<file path="src/rtl/alu_op_sequencer.sv">
// alu_op_sequencer: issue controller sitting between the execute stage and a
// 32-bit ALU. Accepts one op at a time, holds the ALU inputs stable for the
// op's latency, returns Y/flags over a response handshake and owns HI/LO.
// Optional feature macro: ALU_BACK2BACK_EN (accept a new request in the same
// cycle the previous response is consumed).
module alu_op_sequencer #(
    parameter int         MULT_CYCLES = 4,
    parameter int         DIV_CYCLES  = 8,
    parameter logic [3:0] OP_MULT     = 4'b0001,
    parameter logic [3:0] OP_DIV      = 4'b0010
) (
    input  logic        clk,
    input  logic        rst_n,
    input  logic        req_valid,
    output logic        req_ready,
    input  logic [3:0]  req_op,
    input  logic [1:0]  req_sign,
    input  logic [31:0] req_a,
    input  logic [31:0] req_b,
    output logic [3:0]  alu_op,
    output logic [1:0]  alu_sign,
    output logic [31:0] alu_a,
    output logic [31:0] alu_b,
    input  logic [31:0] alu_y,
    input  logic [31:0] alu_hi,
    input  logic [31:0] alu_lo,
    input  logic [3:0]  alu_flags,
    output logic        rsp_valid,
    input  logic        rsp_ready,
    output logic [31:0] rsp_y,
    output logic [3:0]  rsp_flags,
    output logic        rsp_dz,
    output logic [31:0] hi,
    output logic [31:0] lo,
    output logic        busy
);

    // Counter only ever holds LAT-1, so it needs enough bits for MAX_LAT-1.
    localparam int MAX_LAT = (MULT_CYCLES > DIV_CYCLES) ? MULT_CYCLES : DIV_CYCLES;
    localparam int CW      = (MAX_LAT > 1) ? $clog2(MAX_LAT) : 1;

    typedef enum logic [1:0] {
        IDLE = 2'd0,
        EXEC = 2'd1,
        RESP = 2'd2
    } state_t;

    state_t         state;
    logic [CW-1:0]  count;
    logic           accept;
    logic           issue_dz;
    logic [CW-1:0]  issue_cnt;
    logic           hilo_op;

    // Request side is open in IDLE, and optionally while the response drains.
`ifdef ALU_BACK2BACK_EN
    assign req_ready = (state == IDLE) || ((state == RESP) && rsp_ready);
`else
    assign req_ready = (state == IDLE);
`endif

    assign busy     = (state != IDLE);
    assign accept   = req_valid && req_ready;
    assign issue_dz = (req_op == OP_DIV) && (req_b == 32'd0);
    assign hilo_op  = (alu_op == OP_MULT) || (alu_op == OP_DIV);

    // Initial counter value (LAT-1) for the op being accepted.
    always_comb begin
        issue_cnt = '0;
        if (req_op == OP_MULT) begin
            issue_cnt = CW'(MULT_CYCLES - 1);
        end else if (req_op == OP_DIV) begin
            issue_cnt = CW'(DIV_CYCLES - 1);
        end
    end

    // Sequencer FSM: issue, hold for latency, capture and hand back result.
    always_ff @(posedge clk or negedge rst_n) begin
        if (!rst_n) begin
            state     <= IDLE;
            count     <= '0;
            alu_op    <= '0;
            alu_sign  <= '0;
            alu_a     <= '0;
            alu_b     <= '0;
            rsp_valid <= 1'b0;
            rsp_y     <= '0;
            rsp_flags <= '0;
            rsp_dz    <= 1'b0;
            hi        <= '0;
            lo        <= '0;
        end else if (accept) begin
            // Accept only happens in IDLE or while a response is consumed,
            // so a new issue fully defines the next state.
            if (issue_dz) begin
                // Divide by zero never reaches the ALU; answer immediately.
                state     <= RESP;
                rsp_valid <= 1'b1;
                rsp_y     <= '0;
                rsp_flags <= '0;
                rsp_dz    <= 1'b1;
            end else begin
                state     <= EXEC;
                rsp_valid <= 1'b0;
                count     <= issue_cnt;
                alu_op    <= req_op;
                alu_sign  <= req_sign;
                alu_a     <= req_a;
                alu_b     <= req_b;
            end
        end else begin
            case (state)
                EXEC: begin
                    if (count != '0) begin
                        count <= count - 1'b1;
                    end else begin
                        rsp_y     <= alu_y;
                        rsp_flags <= alu_flags;
                        rsp_dz    <= 1'b0;
                        rsp_valid <= 1'b1;
                        state     <= RESP;
                        if (hilo_op) begin
                            hi <= alu_hi;
                            lo <= alu_lo;
                        end
                    end
                end
                RESP: begin
                    if (rsp_ready) begin
                        rsp_valid <= 1'b0;
                        state     <= IDLE;
                    end
                end
                default: begin
                    state <= IDLE;
                end
            endcase
        end
    end

endmodule

</file>
<file path="config.mk">
export PLATFORM = ihp-sg13g2
export DESIGN_NAME = alu_op_sequencer
export DESIGN_NICKNAME = d
export VERILOG_FILES = /design/src/rtl/alu_op_sequencer.sv
export SDC_FILE = /design/constraint.sdc
export NUM_CORES = 1
export LEC_CHECK = 0
export BUFFER_PORTS_ARGS = -buffer_cell sg13g2_buf_2
export CAP_MARGIN = 10
export CORE_ASPECT_RATIO = 1.4
export CORE_UTILIZATION = 45
export CTS_BUF_LIST = sg13g2_buf_4 sg13g2_buf_8
export CTS_CLUSTER_SIZE = 7
export DETAILED_ROUTE_END_ITERATION = 10
export PLACE_DENSITY = 0.87
export SLEW_MARGIN = 30
export SYNTH_ARGS = -nofsm -noshare
export SYNTH_HDL_FRONTEND = slang
export SYNTH_SLANG_ARGS = --single-unit
</file>
<file path="constraint.sdc">
create_clock -name clk -period 1.55 [get_ports clk]
set_input_delay 0.0775 -clock clk [delete_from_list [all_inputs] [get_ports clk]]
set_output_delay 0.0775 -clock clk [all_outputs]
set_load 0.02 [all_outputs]
</file>
<file path="ihp-sg13g2_excerpts/config.mk">
# From ihp-sg13g2/config.mk (excerpt)
# The design's config.mk overrides what is set with ?=.
export DONT_USE_CELLS += \
sg13g2_lgcp_1 \
sg13g2_sighold \
sg13g2_slgcp_1 \
sg13g2_dfrbp_2
export MIN_ROUTING_LAYER    ?= Metal2
export MAX_ROUTING_LAYER    ?= Metal5
</file>
<file path="ihp-sg13g2_excerpts/tech.lef">
# From ihp-sg13g2/lef/sg13g2_tech.lef (excerpt)
LAYER Metal2
  TYPE ROUTING ;
  DIRECTION VERTICAL ;
  PITCH 0.48 ;
  WIDTH 0.20 ;
END Metal2
LAYER Metal3
  TYPE ROUTING ;
  DIRECTION HORIZONTAL ;
  PITCH 0.42 ;
  WIDTH 0.20 ;
END Metal3
LAYER Metal4
  TYPE ROUTING ;
  DIRECTION VERTICAL ;
  PITCH 0.48 ;
  WIDTH 0.20 ;
END Metal4
LAYER Metal5
  TYPE ROUTING ;
  DIRECTION HORIZONTAL ;
  PITCH 0.42 ;
  WIDTH 0.20 ;
END Metal5
# From ihp-sg13g2/lef/sg13g2_stdcell.lef (excerpt)
SITE CoreSite
  CLASS CORE ;
  SIZE 0.48 BY 3.78 ;
END CoreSite
</file>
<file path="ihp-sg13g2_excerpts/setRC.tcl">
# From ihp-sg13g2/setRC.tcl (excerpt)
# kohm/um and pF/um, for estimates until the routed wires are extracted.
set_layer_rc -layer Metal2 -resistance 2.53519E-03 -capacitance 1.69121E-04
set_layer_rc -layer Metal3 -resistance 1.54329E-03 -capacitance 1.82832E-04
set_layer_rc -layer Metal4 -resistance 6.31424E-04 -capacitance 1.66454E-04
set_layer_rc -layer Metal5 -resistance 6.84051E-04 -capacitance 8.57431E-05
set_wire_rc -signal -resistance 2.07259E-03 -capacitance 1.73072E-04
set_wire_rc -clock -resistance 2.48603E-03 -capacitance 1.44812E-04
</file>
<file path="ihp-sg13g2_excerpts/cells.lib">
/* Parts of the Liberty data used for synthesis and timing (excerpt, values as in the source). It
   holds, for a selection of cell families, the type with the most instances after synthesis (run
   1). Some cells of the worst setup path after layout (run 1) are included. Some of that path's
   arcs have their delay table, with only the index points near the path's slews and loads. Where
   several tables fit an arc's edges, the slowest sets its delay; tables that set no delay on this
   path are left out. Everything else is left out. */
/* ihp-sg13g2/lib/sg13g2_stdcell_typ_1p20V_25C.lib */
library (sg13g2_stdcell_typ_1p20V_25C) {
  delay_model : table_lookup;
  capacitive_load_unit (1,pf);
  leakage_power_unit : "1pW";
  time_unit : "1ns";
  voltage_unit : "1V";
  nom_temperature : 25;
  nom_voltage : 1.2;
  operating_conditions (sg13g2_stdcell_typ_1p20V_25C) {
    process : 1;
    temperature : 25;
    voltage : 1.2;
  }
  lu_table_template (TIMING_DELAY_7x7ds1) {
    variable_1 : input_net_transition;
    variable_2 : total_output_net_capacitance;
  }
  cell (sg13g2_buf_8) {
    area : 23.5872;
    pin (X) {
      direction : "output";
      function : "A";
      timing () {
        related_pin : "A";
        timing_sense : positive_unate;
        timing_type : combinational;
        cell_rise (TIMING_DELAY_7x7ds1) {
          index_1 ("0.0186, 0.0966");
          index_2 ("0.001, 0.1872");
          values ( \
            "0.0558704, 0.128711", \
            "0.0936785, 0.167695" \
          );
        }
      }
    }
    pin (A) {
      direction : "input";
      capacitance : 0.00856578;
    }
  }
  cell (sg13g2_dfrbpq_1) {
    area : 48.9888;
    cell_leakage_power : 510.516;
    pin (Q) {
      direction : "output";
      function : "IQ";
    }
    pin (CLK) {
      direction : "input";
      capacitance : 0.00276968;
    }
    pin (D) {
      direction : "input";
      capacitance : 0.00141962;
    }
    pin (RESET_B) {
      direction : "input";
      capacitance : 0.00508666;
    }
    ff (IQ,IQN) {
      clear : "RESET_B'";
      clocked_on : "CLK";
      next_state : "D";
    }
  }
  cell (sg13g2_inv_1) {
    area : 5.4432;
    cell_leakage_power : 63.0032;
    pin (Y) {
      direction : "output";
      function : "!(A)";
    }
    pin (A) {
      direction : "input";
      capacitance : 0.00286745;
    }
  }
  cell (sg13g2_mux2_1) {
    area : 18.144;
    cell_leakage_power : 246.339;
    pin (X) {
      direction : "output";
      function : "(!S*A0)+(S*A1)";
      timing () {
        related_pin : "S";
        timing_sense : negative_unate;
        timing_type : combinational;
        when : "(A0 * !A1)";
        cell_fall (TIMING_DELAY_7x7ds1) {
          index_1 ("0.0186, 0.0966");
          index_2 ("0.001, 0.0234");
          values ( \
            "0.138607, 0.204684", \
            "0.171992, 0.237997" \
          );
        }
      }
    }
    pin (A0) {
      direction : "input";
      capacitance : 0.00278055;
    }
    pin (A1) {
      direction : "input";
      capacitance : 0.00288461;
    }
    pin (S) {
      direction : "input";
      capacitance : 0.00505031;
    }
  }
  cell (sg13g2_nand2_1) {
    area : 7.2576;
    cell_leakage_power : 81.2456;
    pin (Y) {
      direction : "output";
      function : "!(A*B)";
    }
    pin (A) {
      direction : "input";
      capacitance : 0.00288593;
    }
    pin (B) {
      direction : "input";
      capacitance : 0.00297812;
    }
  }
  cell (sg13g2_nand4_1) {
    area : 10.8864;
    pin (Y) {
      direction : "output";
      function : "!(A*B*C*D)";
      timing () {
        related_pin : "B";
        timing_sense : negative_unate;
        timing_type : combinational;
        cell_fall (TIMING_DELAY_7x7ds1) {
          index_1 ("0.174, 0.3294, 0.6408");
          index_2 ("0.001, 0.0234");
          values ( \
            "0.115536, 0.311595", \
            "0.142168, 0.366828", \
            "0.179651, 0.458491" \
          );
        }
      }
    }
    pin (A) {
      direction : "input";
      capacitance : 0.00287103;
    }
    pin (B) {
      direction : "input";
      capacitance : 0.00301034;
    }
    pin (C) {
      direction : "input";
      capacitance : 0.00302907;
    }
    pin (D) {
      direction : "input";
      capacitance : 0.00299934;
    }
  }
  cell (sg13g2_nor4_1) {
    area : 10.8864;
    pin (Y) {
      direction : "output";
      function : "!(A+B+C+D)";
      timing () {
        related_pin : "A";
        timing_sense : negative_unate;
        timing_type : combinational;
        cell_rise (TIMING_DELAY_7x7ds1) {
          index_1 ("0.0186, 0.0966");
          index_2 ("0.001, 0.0234, 0.039");
          values ( \
            "0.11587, 0.382602, 0.56597", \
            "0.141161, 0.408673, 0.592505" \
          );
        }
      }
    }
    pin (A) {
      direction : "input";
      capacitance : 0.00298675;
    }
    pin (B) {
      direction : "input";
      capacitance : 0.003003;
    }
    pin (C) {
      direction : "input";
      capacitance : 0.00297233;
    }
    pin (D) {
      direction : "input";
      capacitance : 0.00283259;
    }
  }
  cell (sg13g2_o21ai_1) {
    area : 9.072;
    cell_leakage_power : 126.64;
    pin (Y) {
      direction : "output";
      function : "!((A1+A2)*B1)";
      timing () {
        related_pin : "A2";
        timing_sense : negative_unate;
        timing_type : combinational;
        cell_rise (TIMING_DELAY_7x7ds1) {
          index_1 ("0.0186, 0.0966, 0.174");
          index_2 ("0.001, 0.0234");
          values ( \
            "0.0584838, 0.216364", \
            "0.0878974, 0.251992", \
            "0.108542, 0.286795" \
          );
        }
      }
    }
    pin (A1) {
      direction : "input";
      capacitance : 0.00337155;
    }
    pin (A2) {
      direction : "input";
      capacitance : 0.0033406;
    }
    pin (B1) {
      direction : "input";
      capacitance : 0.00320963;
    }
  }
  cell (sg13g2_or2_1) {
    area : 9.072;
    pin (X) {
      direction : "output";
      function : "(A+B)";
      timing () {
        related_pin : "B";
        timing_sense : positive_unate;
        timing_type : combinational;
        cell_fall (TIMING_DELAY_7x7ds1) {
          index_1 ("0.0966, 0.174, 0.3294");
          index_2 ("0.001, 0.0234, 0.039");
          values ( \
            "0.117977, 0.183621, 0.219802", \
            "0.140645, 0.207804, 0.244218", \
            "0.173712, 0.24389, 0.280525" \
          );
        }
      }
    }
    pin (A) {
      direction : "input";
      capacitance : 0.00246875;
    }
    pin (B) {
      direction : "input";
      capacitance : 0.00229712;
    }
  }
}
</file>
Cells and area after synthesis (run 1), for the excerpt's cell types:

Instances and area
* dfrbpq_1: number 177, total area 8671.0 sq um
* mux2_1: number 117, total area 2122.8 sq um
* nand2_1: number 86, total area 624.2 sq um
* o21ai_1: number 48, total area 435.5 sq um
* inv_1: number 14, total area 76.2 sq um
* buf_8: number 9, total area 212.3 sq um
* nor4_1: number 8, total area 87.1 sq um
* or2_1: number 4, total area 36.3 sq um
* nand4_1: number 3, total area 32.7 sq um
* other types (23): number 62, total area 798.3 sq um
* all cells: number 528, total area 13096.3 sq um

Cell delays on the worst setup path of the routed design (run 1):

Loads are pin plus wire capacitance. Wire resistance can move a delay away from a plain table lookup.

* path type: in2reg
* arrival at the input port: 0.0775 ns

Arcs
* dlygate4sd3_1: timing arc A -> X, edge in and out fall -> fall, input wire delay 0.0000 ns, slew at the input 0.0001 ns, load 0.0045 pF, cell delay 0.3610 ns, arrival at the output 0.4385 ns
* buf_2: timing arc A -> X, edge in and out fall -> fall, input wire delay 0.0000 ns, slew at the input 0.0411 ns, load 0.0229 pF, cell delay 0.1008 ns, arrival at the output 0.5393 ns
* nor4_1: timing arc A -> Y, edge in and out fall -> rise, input wire delay 0.0003 ns, slew at the input 0.0472 ns, load 0.0088 pF, cell delay 0.2177 ns, arrival at the output 0.7574 ns
* nand4_1: timing arc B -> Y, edge in and out rise -> fall, input wire delay 0.0001 ns, slew at the input 0.1996 ns, load 0.0096 pF, cell delay 0.1968 ns, arrival at the output 0.9543 ns
* or2_1: timing arc B -> X, edge in and out fall -> fall, input wire delay 0.0001 ns, slew at the input 0.1526 ns, load 0.0155 pF, cell delay 0.1776 ns, arrival at the output 1.1320 ns
* o21ai_1: timing arc A2 -> Y, edge in and out fall -> rise, input wire delay 0.0000 ns, slew at the input 0.0664 ns, load 0.0044 pF, cell delay 0.1014 ns, arrival at the output 1.2334 ns
* buf_2: timing arc A -> X, edge in and out rise -> rise, input wire delay 0.0000 ns, slew at the input 0.0895 ns, load 0.0168 pF, cell delay 0.1144 ns, arrival at the output 1.3479 ns
* buf_4: timing arc A -> X, edge in and out rise -> rise, input wire delay 0.0003 ns, slew at the input 0.0464 ns, load 0.0548 pF, cell delay 0.1292 ns, arrival at the output 1.4774 ns
* buf_8: timing arc A -> X, edge in and out rise -> rise, input wire delay 0.0011 ns, slew at the input 0.0695 ns, load 0.0434 pF, cell delay 0.0971 ns, arrival at the output 1.5756 ns
* mux2_1: timing arc S -> X, edge in and out rise -> fall, input wire delay 0.0005 ns, slew at the input 0.0357 ns, load 0.0048 pF, cell delay 0.1572 ns, arrival at the output 1.7334 ns

* arrival: 1.7334 ns
* required time: 1.7292 ns
* slack: -0.0042 ns

==> results of run 1 <==
-- state kept, by name (all words and copies together) (netlist names), 2 cells and up --
register,flops
alu_a,32
state,2
rsp_y,32
hi,32
alu_sign,2
alu_b,32
rsp_flags,4
alu_op,4
count,3
lo,32
-- cell usage in the layout (no fill, tap or decap), types with 2 or more instances in the layout --
master                Yosys  layout
sg13g2_nor2_1             6       6
sg13g2_buf_2              5     361
sg13g2_o21ai_1           48      48
sg13g2_nand2_1           86      85
sg13g2_mux2_2             8       8
sg13g2_inv_1             14      29
sg13g2_nor2b_1            3       3
sg13g2_nor3_1             3       3
sg13g2_nor4_1             8       8
sg13g2_mux2_1           117     117
sg13g2_or3_1              2       2
sg13g2_or2_1              4       4
sg13g2_buf_4              6       5
sg13g2_buf_1              8      57
sg13g2_a22oi_1            2       2
sg13g2_buf_8              9      55
sg13g2_a21o_1             2       2
sg13g2_a21oi_1            4       4
sg13g2_nand4_1            3       3
sg13g2_dfrbpq_1         177     177
sg13g2_dlygate4sd3_1      0     170
-- how the worst max path moves through the flow --
stage              start   endpoint
6_report       req_b[16]  alu_b[24]
5_1_grt        req_b[20]  alu_b[24]
4_1_cts        req_b[16]  alu_b[14]
3_5_place_dp   req_b[23]  alu_b[26]
3_3_place_gp    count[0]     hi[24]
2_1_floorplan   state[0]  alu_a[10]
-- through the flow --
step                hold WS [ns]  utilization [%]
floorplan                  0.173                -
detailed placement         0.241             57.4
finish                    0.0340             71.4
global placement           0.237             57.4
global route             0.00969             71.4
CTS                       0.0203             71.3
-- what timing repair did --
item                       4_1_cts  5_1_grt
setup endpoints to repair        0       62
hold buffers                   170        0
setup buffers                    0        1
hold endpoints to repair       170        0
resized for setup                0        5
-- cell type report --
class	instances	area [µm²]
fill	1069	8230
sequential	177	8670
multi-input combinational	307	3860
clock inverter	15	81.6
clock buffer	49	1160
inverter	14	76.2
timing repair buffer	599	6680
-- metal layers --
layer   global-route usage [%]  vias to the layer above  wire length [µm]
Metal1                       -                     3229                 -
Metal2                    35.2                     3332             22900
Metal3                    16.9                      329             16200
Metal4                    1.96                        2              2970
Metal5                       0                        -                 6
-- critical path, stage by stage --
cell	delay [ns]
sg13g2_dlygate4sd3_1	0.36
sg13g2_buf_2	0.10
sg13g2_nor4_1	0.22
sg13g2_nand4_1	0.20
sg13g2_or2_1	0.18
sg13g2_o21ai_1	0.10
sg13g2_buf_2	0.11
sg13g2_buf_4	0.13
sg13g2_buf_8	0.10
sg13g2_mux2_1	0.16
-- report_power, final --
part | switching, W | total [W] | internal (W)
sequential | 0.000898 | 0.0102 | 0.00928
clock | 0.00143 | 0.00377 | 0.00235
combinational | 0.00338 | 0.00631 | 0.00292
-- cells by family (layout without fill, tap and decap cells) --
kind of cell / Yosys count / count (layout)
AO/OA/AOI/OAI: 57 / 57
XOR/XNOR: 2 / 2
buffers and inverters: 44 / 677
flip-flops: 177 / 177
multiplexers: 125 / 125
AND/OR/NAND/NOR: 123 / 123
==> reports/qor.tcl, run 1 <==
set qor(drv_fanout) 1
set qor(drt_pre_antenna_iters) 5
set qor(design_area_um2) 20500
set qor(yosys-top-cells-count) {177 x sg13g2_dfrbpq_1, 117 x sg13g2_mux2_1, 86 x sg13g2_nand2_1}
set qor(cts.sinks) 177
set qor(hold_path_depth) 3
set qor(grt_util_all_layers_pct) 13.0
set qor(final_cell_count_no_fill) 1161
set qor(avgViaCountPerCell) 5.94
set qor(cts-root-to-sink-buffers) 3
set qor(route.detailed.wl_per_inst_um) 36.2
set qor(gp_routability_congestion) 0.621
set qor(clk_latency_ns) 0.30
set qor(power.leakage_nw) 753
set qor(row_count) 53
set qor(die_area_um2) 42400
set qor(min-delay-start) {rsp_ready}
set qor(dominant_combinational_cell_family_by_area_after_synthesis) {multiplexers}
set qor(area_growth_pct) 56.7
set qor(endpoint_kind) {register}
set qor(post-route-min-period_ns) 1.55
set qor(irDropWorstVdd_mv) 9.63
set qor(core_area_um2) 28800
set qor(max-slew-margin-rel_pct) 89.3
set qor(cts_tree) {done}
set qor(design_power_total_w) 0.0203
set qor(first_iter_violations) 731
set qor(yosysUniqueCellTypes) 32
set qor(finalCritPeriodShare_pct) 100
set qor(layout_nets) 1322
set qor(timing_worst_slew_pin_value_ns) 0.268
set qor(initial_utilization_pct) 45.5
set qor(synth_area_per_inst_um2) 24.8
set qor(max-cap-violations) 0
set qor(grt_first_pass_wirelength_mm) 59.8
set qor(synth-xor-area-share_pct) 0.222
set qor(run_status) {complete, but fails checks}
set qor(tapcell.inserted) 0
set qor(synth_ff_type) {sg13g2_dfrbpq_1}
set qor(synth-simple-area-share_pct) 7.72
set qor(critical_path_class) {input port to register}
set qor(critical_path_arrival_ns) 1.73
set qor(fin_worst_skew_ns) 0.00956
set qor(min_path_type) {input port to register}
set qor(grt.overflow.total) 0
set qor(drv_slew) 0
set qor(min_to) {state[1]}
set qor(synth_area_leaders) {sg13g2_dfrbpq_1 66%, sg13g2_mux2_1 16%, sg13g2_nand2_1 4.8%}
set qor(clock-root-buffer) {sg13g2_buf_8}
set qor(synthMostInstantiatedCell) {sg13g2_dfrbpq_1}
set qor(crit_required_ns) 1.73
set qor(post-synth-top-area-fraction_pct) 66.2
set qor(complex_gate_fraction_of_the_synthesized_area_pct) 4.07
set qor(setup_viol_count_final) 1
set qor(setup_ws_ns) -0.00422
set qor(maxClockFrequency_ghz) 0.643
set qor(place_area_um2) 16500
set qor(number_of_clock_buffers_inserted_by_tritoncts) 49
set qor(clk_pin_slew_worst_paths_ns) 0.03
set qor(synth.yosys.warnings) 1
set qor(antenna_violations_before_repair) 0
set qor(failed_checks) {max-fanout violations, negative setup slack}
set qor(place_worst_setup_slack_ns) 0.0390
set qor(die_h_um) 237
set qor(io-pin-count) 348
set qor(synth_mux_area_share_pct) 17.4
set qor(number_of_routed_nets_with_antenna_violations) 0
set qor(netlist_instances) 528
set qor(syn-cell-area_um2) 13100
set qor(r2r_setup_slack_ns) 0.11
set qor(synth_nets) 702
set qor(peak_fanout_along_the_critical_path) 7
set qor(drt-total-wl_mm) 42.0
set qor(synth_top_area_cell) {sg13g2_dfrbpq_1}
set qor(via_count) 6892
set qor(synth.ff_latch_count) 177
set qor(first_global_vias) 7056
set qor(h-tree-depth) 5
set qor(setup_total_negative_slack_ns) -0.00422
set qor(critical_path.startpoint_type) {input port}
set qor(die_width_um) 179
set qor(num_antenna_cells) 0
set qor(synth_seq_area_share_pct) 66.2
set qor(finalHoldViolations) 0
set qor(worst-r2r-cell-count) 6
set qor(grt_start_max_net_pins) 17
set qor(drt_drc_violations_left) 0
set qor(power_per_cell_area_nw_per_um2) 987
set qor(rsz0062_at_grt) {false}
set qor(critical_path.reg2reg.startpoint) {count[0]}
set qor(reg2reg_to) {hi[29]}
set qor(port_buffers) 347
set qor(hpwl_detailed_mm) 26.2
set qor(dpl.cell_count) 926
set qor(layout-drive-gt1-share_pct) 37.3
Power figures use the tool's default switching activity.
==> run 2, diff against run 1 <==
--- a/config.mk
+++ b/config.mk
@@ -13,6 +13,7 @@
 export CTS_CLUSTER_SIZE = 7
 export DETAILED_ROUTE_END_ITERATION = 10
 export PLACE_DENSITY = 0.87
+export SKIP_LAST_GASP = 1
 export SLEW_MARGIN = 30
 export SYNTH_ARGS = -nofsm -noshare
 export SYNTH_HDL_FRONTEND = slang
==> run 2 against run 1 <==
  * The flow still finishes with violations (max-fanout violations, negative setup slack)
  * Final cell count did not move
  * Via count about the same
  * First-iteration DRC count fell by 0.27%
  * Cell area unchanged
  * Register-to-register slack hardly changed
  * Total power barely moved
  * Highest routed layer is now Metal4
==> reports/qor.tcl, run 2 (synthesis gave the netlist of run 1 again) <==
set qor(max-cap-violations) 0
set qor(gp_routability_congestion) 0.621
set qor(grt.overflow.total) 0
set qor(timing_worst_slew_pin_value_ns) 0.268
set qor(place_worst_setup_slack_ns) 0.0390
set qor(die_h_um) 237
set qor(critical_path_class) {input port to register}
set qor(layout_nets) 1322
set qor(internal_power_w) 0.0145
set qor(setup_viol_count_final) 4
set qor(route.detailed.wl_per_inst_um) 36.2
set qor(via_count) 6898
set qor(min_path_type) {input port to register}
set qor(number_of_clock_buffers_inserted_by_tritoncts) 49
set qor(setup_total_negative_slack_ns) -0.0177
set qor(cts-root-to-sink-buffers) 3
set qor(grt_first_pass_wirelength_mm) 59.8
set qor(design_power_total_w) 0.0203
set qor(tapcell.inserted) 0
set qor(fin_worst_skew_ns) 0.00955
set qor(crit_required_ns) 1.73
set qor(rsz0062_at_grt) {true}
set qor(die_width_um) 179
set qor(cts_tree) {done}
set qor(drt-total-wl_mm) 42.0
set qor(switchingPower_w) 0.00571
set qor(initial_utilization_pct) 45.5
set qor(core_area_um2) 28800
set qor(post-route-min-period_ns) 1.56
set qor(power.leakage_nw) 753
set qor(clk_latency_ns) 0.30
set qor(clkPwrFrac_pct) 18.6
set qor(run_status) {complete, but fails checks}
set qor(peak_fanout_along_the_critical_path) 7
set qor(layout-drive-gt1-share_pct) 37.3
set qor(setup_ws_ns) -0.00975
set qor(number_of_routed_nets_with_antenna_violations) 0
set qor(row_count) 53
set qor(clock-root-buffer) {sg13g2_buf_8}
set qor(power.sequential.fraction_pct) 50.2
set qor(p_sw_share_pct) 28.2
set qor(failed_checks) {max-fanout violations, negative setup slack}
set qor(clk_pin_slew_worst_paths_ns) 0.03
set qor(r2r_setup_slack_ns) 0.11
set qor(hpwl_detailed_mm) 26.2
set qor(drt_pre_antenna_iters) 5
set qor(drv_slew) 0
set qor(die_area_um2) 42400
set qor(power_per_cell_area_nw_per_um2) 987
set qor(cts.sinks) 177
set qor(first_global_vias) 7056
set qor(drt_drc_violations_left) 0
set qor(finalHoldViolations) 0
set qor(layout_commonest_cell) {sg13g2_buf_2}
set qor(avgViaCountPerCell) 5.94
set qor(antenna_violations_before_repair) 0
set qor(num_antenna_cells) 0
set qor(h-tree-depth) 5
set qor(max-slew-margin-rel_pct) 89.3
set qor(maxClockFrequency_ghz) 0.641
set qor(grt_start_max_net_pins) 17
set qor(critical_path_arrival_ns) 1.74
set qor(finalCritPeriodShare_pct) 101
set qor(first_iter_violations) 729
set qor(io-pin-count) 348
set qor(comb_power_share_pct) 31.1
set qor(endpoint_kind) {register}
set qor(fillerInstances) 1069
set qor(irDropWorstVdd_mv) 9.62
set qor(area_growth_pct) 56.7
set qor(layout_common_cells) {361 x sg13g2_buf_2, 177 x sg13g2_dfrbpq_1, 170 x sg13g2_dlygate4sd3_1, 117 x sg13g2_mux2_1, 85 x sg13g2_nand2_1}
set qor(grt_util_all_layers_pct) 13.0
set qor(port_buffers) 347
set qor(drv_fanout) 1
set qor(critical_path.startpoint_type) {input port}
==> run 2: cell counts in the layout (fill, tap and decap cells not counted) <==
No cell type changed its count.
==> run 2: per-layer routing <==
layer	global-route usage, %	routed length, µm
Metal5	0	0
Metal4	1.96	2960
Metal3	16.9	16200
Metal2	35.2	22900
==> run 2: repair_timing <==
| action | 4_1_cts | 5_1_grt |
|---|---|---|
| hold endpoints to repair | 170 | 0 |
| hold buffers | 170 | 0 |
| resized for setup | 0 | 5 |
| setup endpoints to repair | 0 | 62 |
| setup buffers | 0 | 1 |
==> run 2: per-stage QoR <==
step / cells / util (%) / area (µm²) / hold WS, ns
2_1_floorplan: 528 / - / 13100 / 0.173
3_3_place_gp: 926 / 57.4 / 16500 / 0.237
3_5_place_dp: 926 / 57.4 / 16500 / 0.241
4_1_cts: 1160 / 71.3 / 20500 / 0.0203
5_1_grt: 1161 / 71.4 / 20500 / 0.00969
6_report: 1161 / 71.4 / 20500 / 0.0340
==> run 2: power by group through the flow <==
| stage | Clock (W) | Sequential (W) | Combinational (W) |
|---|---|---|---|
| 2_1_floorplan | 0 | 0.0112 | 0.00208 |
| 3_3_place_gp | 0 | 0.0100 | 0.00566 |
| 3_5_place_dp | 0 | 0.0101 | 0.00580 |
| 4_1_cts | 0.00372 | 0.0101 | 0.00610 |
| 5_1_grt | 0.00398 | 0.0103 | 0.00669 |
| 6_report | 0.00377 | 0.0102 | 0.00631 |
==> run 2: path summary, 6_finish.rpt <==
kind / start / end / cells past startpoint
setup / recovery: req_b[21] / alu_b[24] / 10
hold / removal: rsp_ready / state[1] / 3
setup reg to reg: count[0] / hi[29] / 6
hold reg to reg: rsp_y[16] / rsp_y[16] / 2
max in group asynchronous: rst_n / lo[17] / 4
min in group asynchronous: rst_n / rsp_y[30] / 2
==> run 2: cell type report <==
cell class | count | area (µm²) | share of cell area (%)
flip-flops and latches | 177 | 8670 | 42.2
repair buffers | 599 | 6680 | 32.5
multi-input cells | 307 | 3860 | 18.8
clock buffers | 49 | 1160 | 5.63
clock inverters | 15 | 81.6 | 0.398
inverters | 14 | 76.2 | 0.371
==> run 2: worst max-delay path, stage by stage <==
cell                  delay [ns]
sg13g2_dlygate4sd3_1        0.39
sg13g2_buf_2                0.10
sg13g2_nor4_1               0.19
sg13g2_nand4_1              0.20
sg13g2_or2_1                0.18
sg13g2_o21ai_1              0.10
sg13g2_buf_2                0.11
sg13g2_buf_4                0.13
sg13g2_buf_8                0.10
sg13g2_mux2_1               0.16
==> run 3, diff against run 2 <==
--- a/config.mk
+++ b/config.mk
@@ -5,7 +5,7 @@
 export SDC_FILE = /design/constraint.sdc
 export NUM_CORES = 1
 export LEC_CHECK = 0
-export BUFFER_PORTS_ARGS = -buffer_cell sg13g2_buf_2
+export BUFFER_PORTS_ARGS = -buffer_cell sg13g2_buf_4
 export CAP_MARGIN = 10
 export CORE_ASPECT_RATIO = 1.4
 export CORE_UTILIZATION = 45
==> run 3 against run 2 <==
  * The run ends with max-fanout violations unresolved
  * Highest routed layer unchanged
  * Register-to-register slack lost 0.07 ns
  * Combinational power grew 17%
  * Largest power group unchanged
  * Utilization grew 6.6 points
  * Worst hold slack gained 0.034 ns
  * Final cell count grew 0.43%
==> reports/qor.tcl, run 3 (synthesis gave the netlist of run 1 again) <==
set qor(first_global_vias) 7115
set qor(layout_common_cells) {353 x sg13g2_buf_4, 177 x sg13g2_dfrbpq_1, 171 x sg13g2_dlygate4sd3_1, 117 x sg13g2_mux2_1, 86 x sg13g2_nand2_1}
set qor(critical_path.reg2reg.startpoint) {count[0]}
set qor(grt.overflow.total) 0
set qor(max-slew-margin-rel_pct) 89.1
set qor(drt_pre_antenna_iters) 4
set qor(layout_commonest_cell) {sg13g2_buf_4}
set qor(reg2reg_to) {rsp_y[5]}
set qor(timing_worst_slew_pin_value_ns) 0.273
set qor(run_status) {complete, but fails checks}
set qor(gp_routability_congestion) 0.615
set qor(critical_path_end) {alu_b[13]}
set qor(place_worst_setup_slack_ns) 0.0369
set qor(avgViaCountPerCell) 5.99
set qor(setup_ws_ns) 0.0307
set qor(power_per_cell_area_nw_per_um2) 957
set qor(clock-root-buffer) {sg13g2_buf_8}
set qor(endpoint_kind) {register}
set qor(drv_fanout) 1
set qor(grt_first_pass_wirelength_mm) 60.8
set qor(initial_utilization_pct) 45.5
set qor(min_path_type) {input port to async pin}
set qor(drv_slew) 0
set qor(grt_util_all_layers_pct) 13.3
set qor(via_count) 6981
set qor(setup_viol_count_final) 0
set qor(place_area_um2) 18400
set qor(finalCritPeriodShare_pct) 98.0
set qor(first_iter_violations) 579
set qor(failed_checks) {max-fanout violations}
set qor(rsz0062_at_grt) {true}
set qor(r2r_setup_slack_ns) 0.04
set qor(setup.worst_path.start) {req_b[19]}
set qor(fin_worst_skew_ns) 0.00869
set qor(critical_path.startpoint_type) {input port}
set qor(design_power_total_w) 0.0215
set qor(io-pin-count) 348
set qor(peak_fanout_along_the_critical_path) 8
set qor(critical_path_arrival_ns) 1.69
set qor(worst-r2r-cell-count) 8
set qor(number_of_clock_buffers_inserted_by_tritoncts) 49
set qor(cts_tree) {done}
set qor(cts.sinks) 177
set qor(route.detailed.wl_per_inst_um) 36.9
set qor(hpwl_detailed_mm) 27.3
set qor(core_area_um2) 28800
set qor(antenna_violations_before_repair) 0
set qor(layout-drive-gt1-share_pct) 37.4
set qor(tapcell.inserted) 0
set qor(row_count) 53
set qor(grt_start_max_net_pins) 17
set qor(crit_required_ns) 1.72
set qor(finalHoldViolations) 0
set qor(drt_drc_violations_left) 0
set qor(num_antenna_cells) 0
set qor(layout_nets) 1327
set qor(irDropWorstVdd_mv) 6.42
set qor(maxClockFrequency_ghz) 0.658
set qor(power.leakage_nw) 682
set qor(drt-total-wl_mm) 43.0
set qor(post-route-min-period_ns) 1.52
set qor(fillerInstances) 947
set qor(area_growth_pct) 71.3
set qor(clk_latency_ns) 0.31
set qor(design_area_um2) 22400
set qor(critical_path_class) {input port to register}
set qor(cts-root-to-sink-buffers) 3
set qor(port_buffers) 347
set qor(clk_pin_slew_worst_paths_ns) 0.03
set qor(die_width_um) 179
set qor(h-tree-depth) 5
set qor(max-cap-violations) 0
set qor(die_area_um2) 42400
set qor(number_of_routed_nets_with_antenna_violations) 0
set qor(die_h_um) 237
run 3: changes by cell type in the layout (fill, tap and decap cells not counted):
cell,change
sg13g2_nand2_2,-1
sg13g2_buf_2,-341
sg13g2_or4_2,-1
sg13g2_buf_4,+348
sg13g2_buf_8,-4
sg13g2_nor4_1,-2
sg13g2_dlygate4sd3_1,+1
sg13g2_nand2_1,+1
sg13g2_or4_1,+1
sg13g2_buf_1,+1
sg13g2_nor4_2,+2
run 3: stage by stage:
step                      TNS [ns]  utilization [%]  hold WS [ns]  instances
after floorplan                  0                -         0.173        528
after global placement           0             63.8         0.237        930
after detailed placement         0             63.8         0.242        930
after CTS                        0             77.8        0.0241       1164
after global routing       -0.0845             78.0        0.0458       1166
final                            0             78.0        0.0678       1166
run 3: layer usage:
metal	part of all wire (%)	vias to the layer above	track usage, %	wire [µm]
Metal4	5.5	0	1.16	2350
Metal2	56	3485	36.4	23900
Metal5	0	-	0	0
Metal3	39	252	17.5	16800
Metal1	-	3244	-	-
run 3: worst min-delay path by stage:
stage,end,cells after the start
after global placement,rsp_y[9],3
after detailed placement,rsp_y[4],3
after floorplan,alu_a[0],0
final,rsp_y[23],2
after CTS,state[1],3
after global routing,rsp_y[23],2
run 3: cell type report:
class	count	area [µm²]	share of cell area, %
multi-input cells	307	3880	17.3
repair buffers	604	8570	38.2
inverters	14	76.2	0.340
clock buffers	49	1160	5.15
clock inverters	15	81.6	0.364
flip-flops and latches	177	8670	38.7
run 3: repair_timing:
action / 4_1_cts / 5_1_grt
endpoints found under the hold margin: 170 / 1
setup endpoints to repair: 0 / 42
hold buffers: 170 / 1
setup buffers: 0 / 1
gates resized for setup: 0 / 7
run 3: worst max-delay path: stages:
cell and delay, ns:
sg13g2_dlygate4sd3_1 0.37, sg13g2_buf_4 0.09, sg13g2_nor4_1 0.18, sg13g2_nand4_1 0.19, sg13g2_or2_1 0.18, sg13g2_o21ai_1 0.15, sg13g2_buf_8 0.13, sg13g2_buf_4 0.13
sg13g2_mux2_1 0.19
run 3: where the power goes:
group,switching (W),internal [W]
sequential,0.00100,0.00928
clock,0.00143,0.00235
combinational,0.00348,0.00391
total,0.00592,0.0155
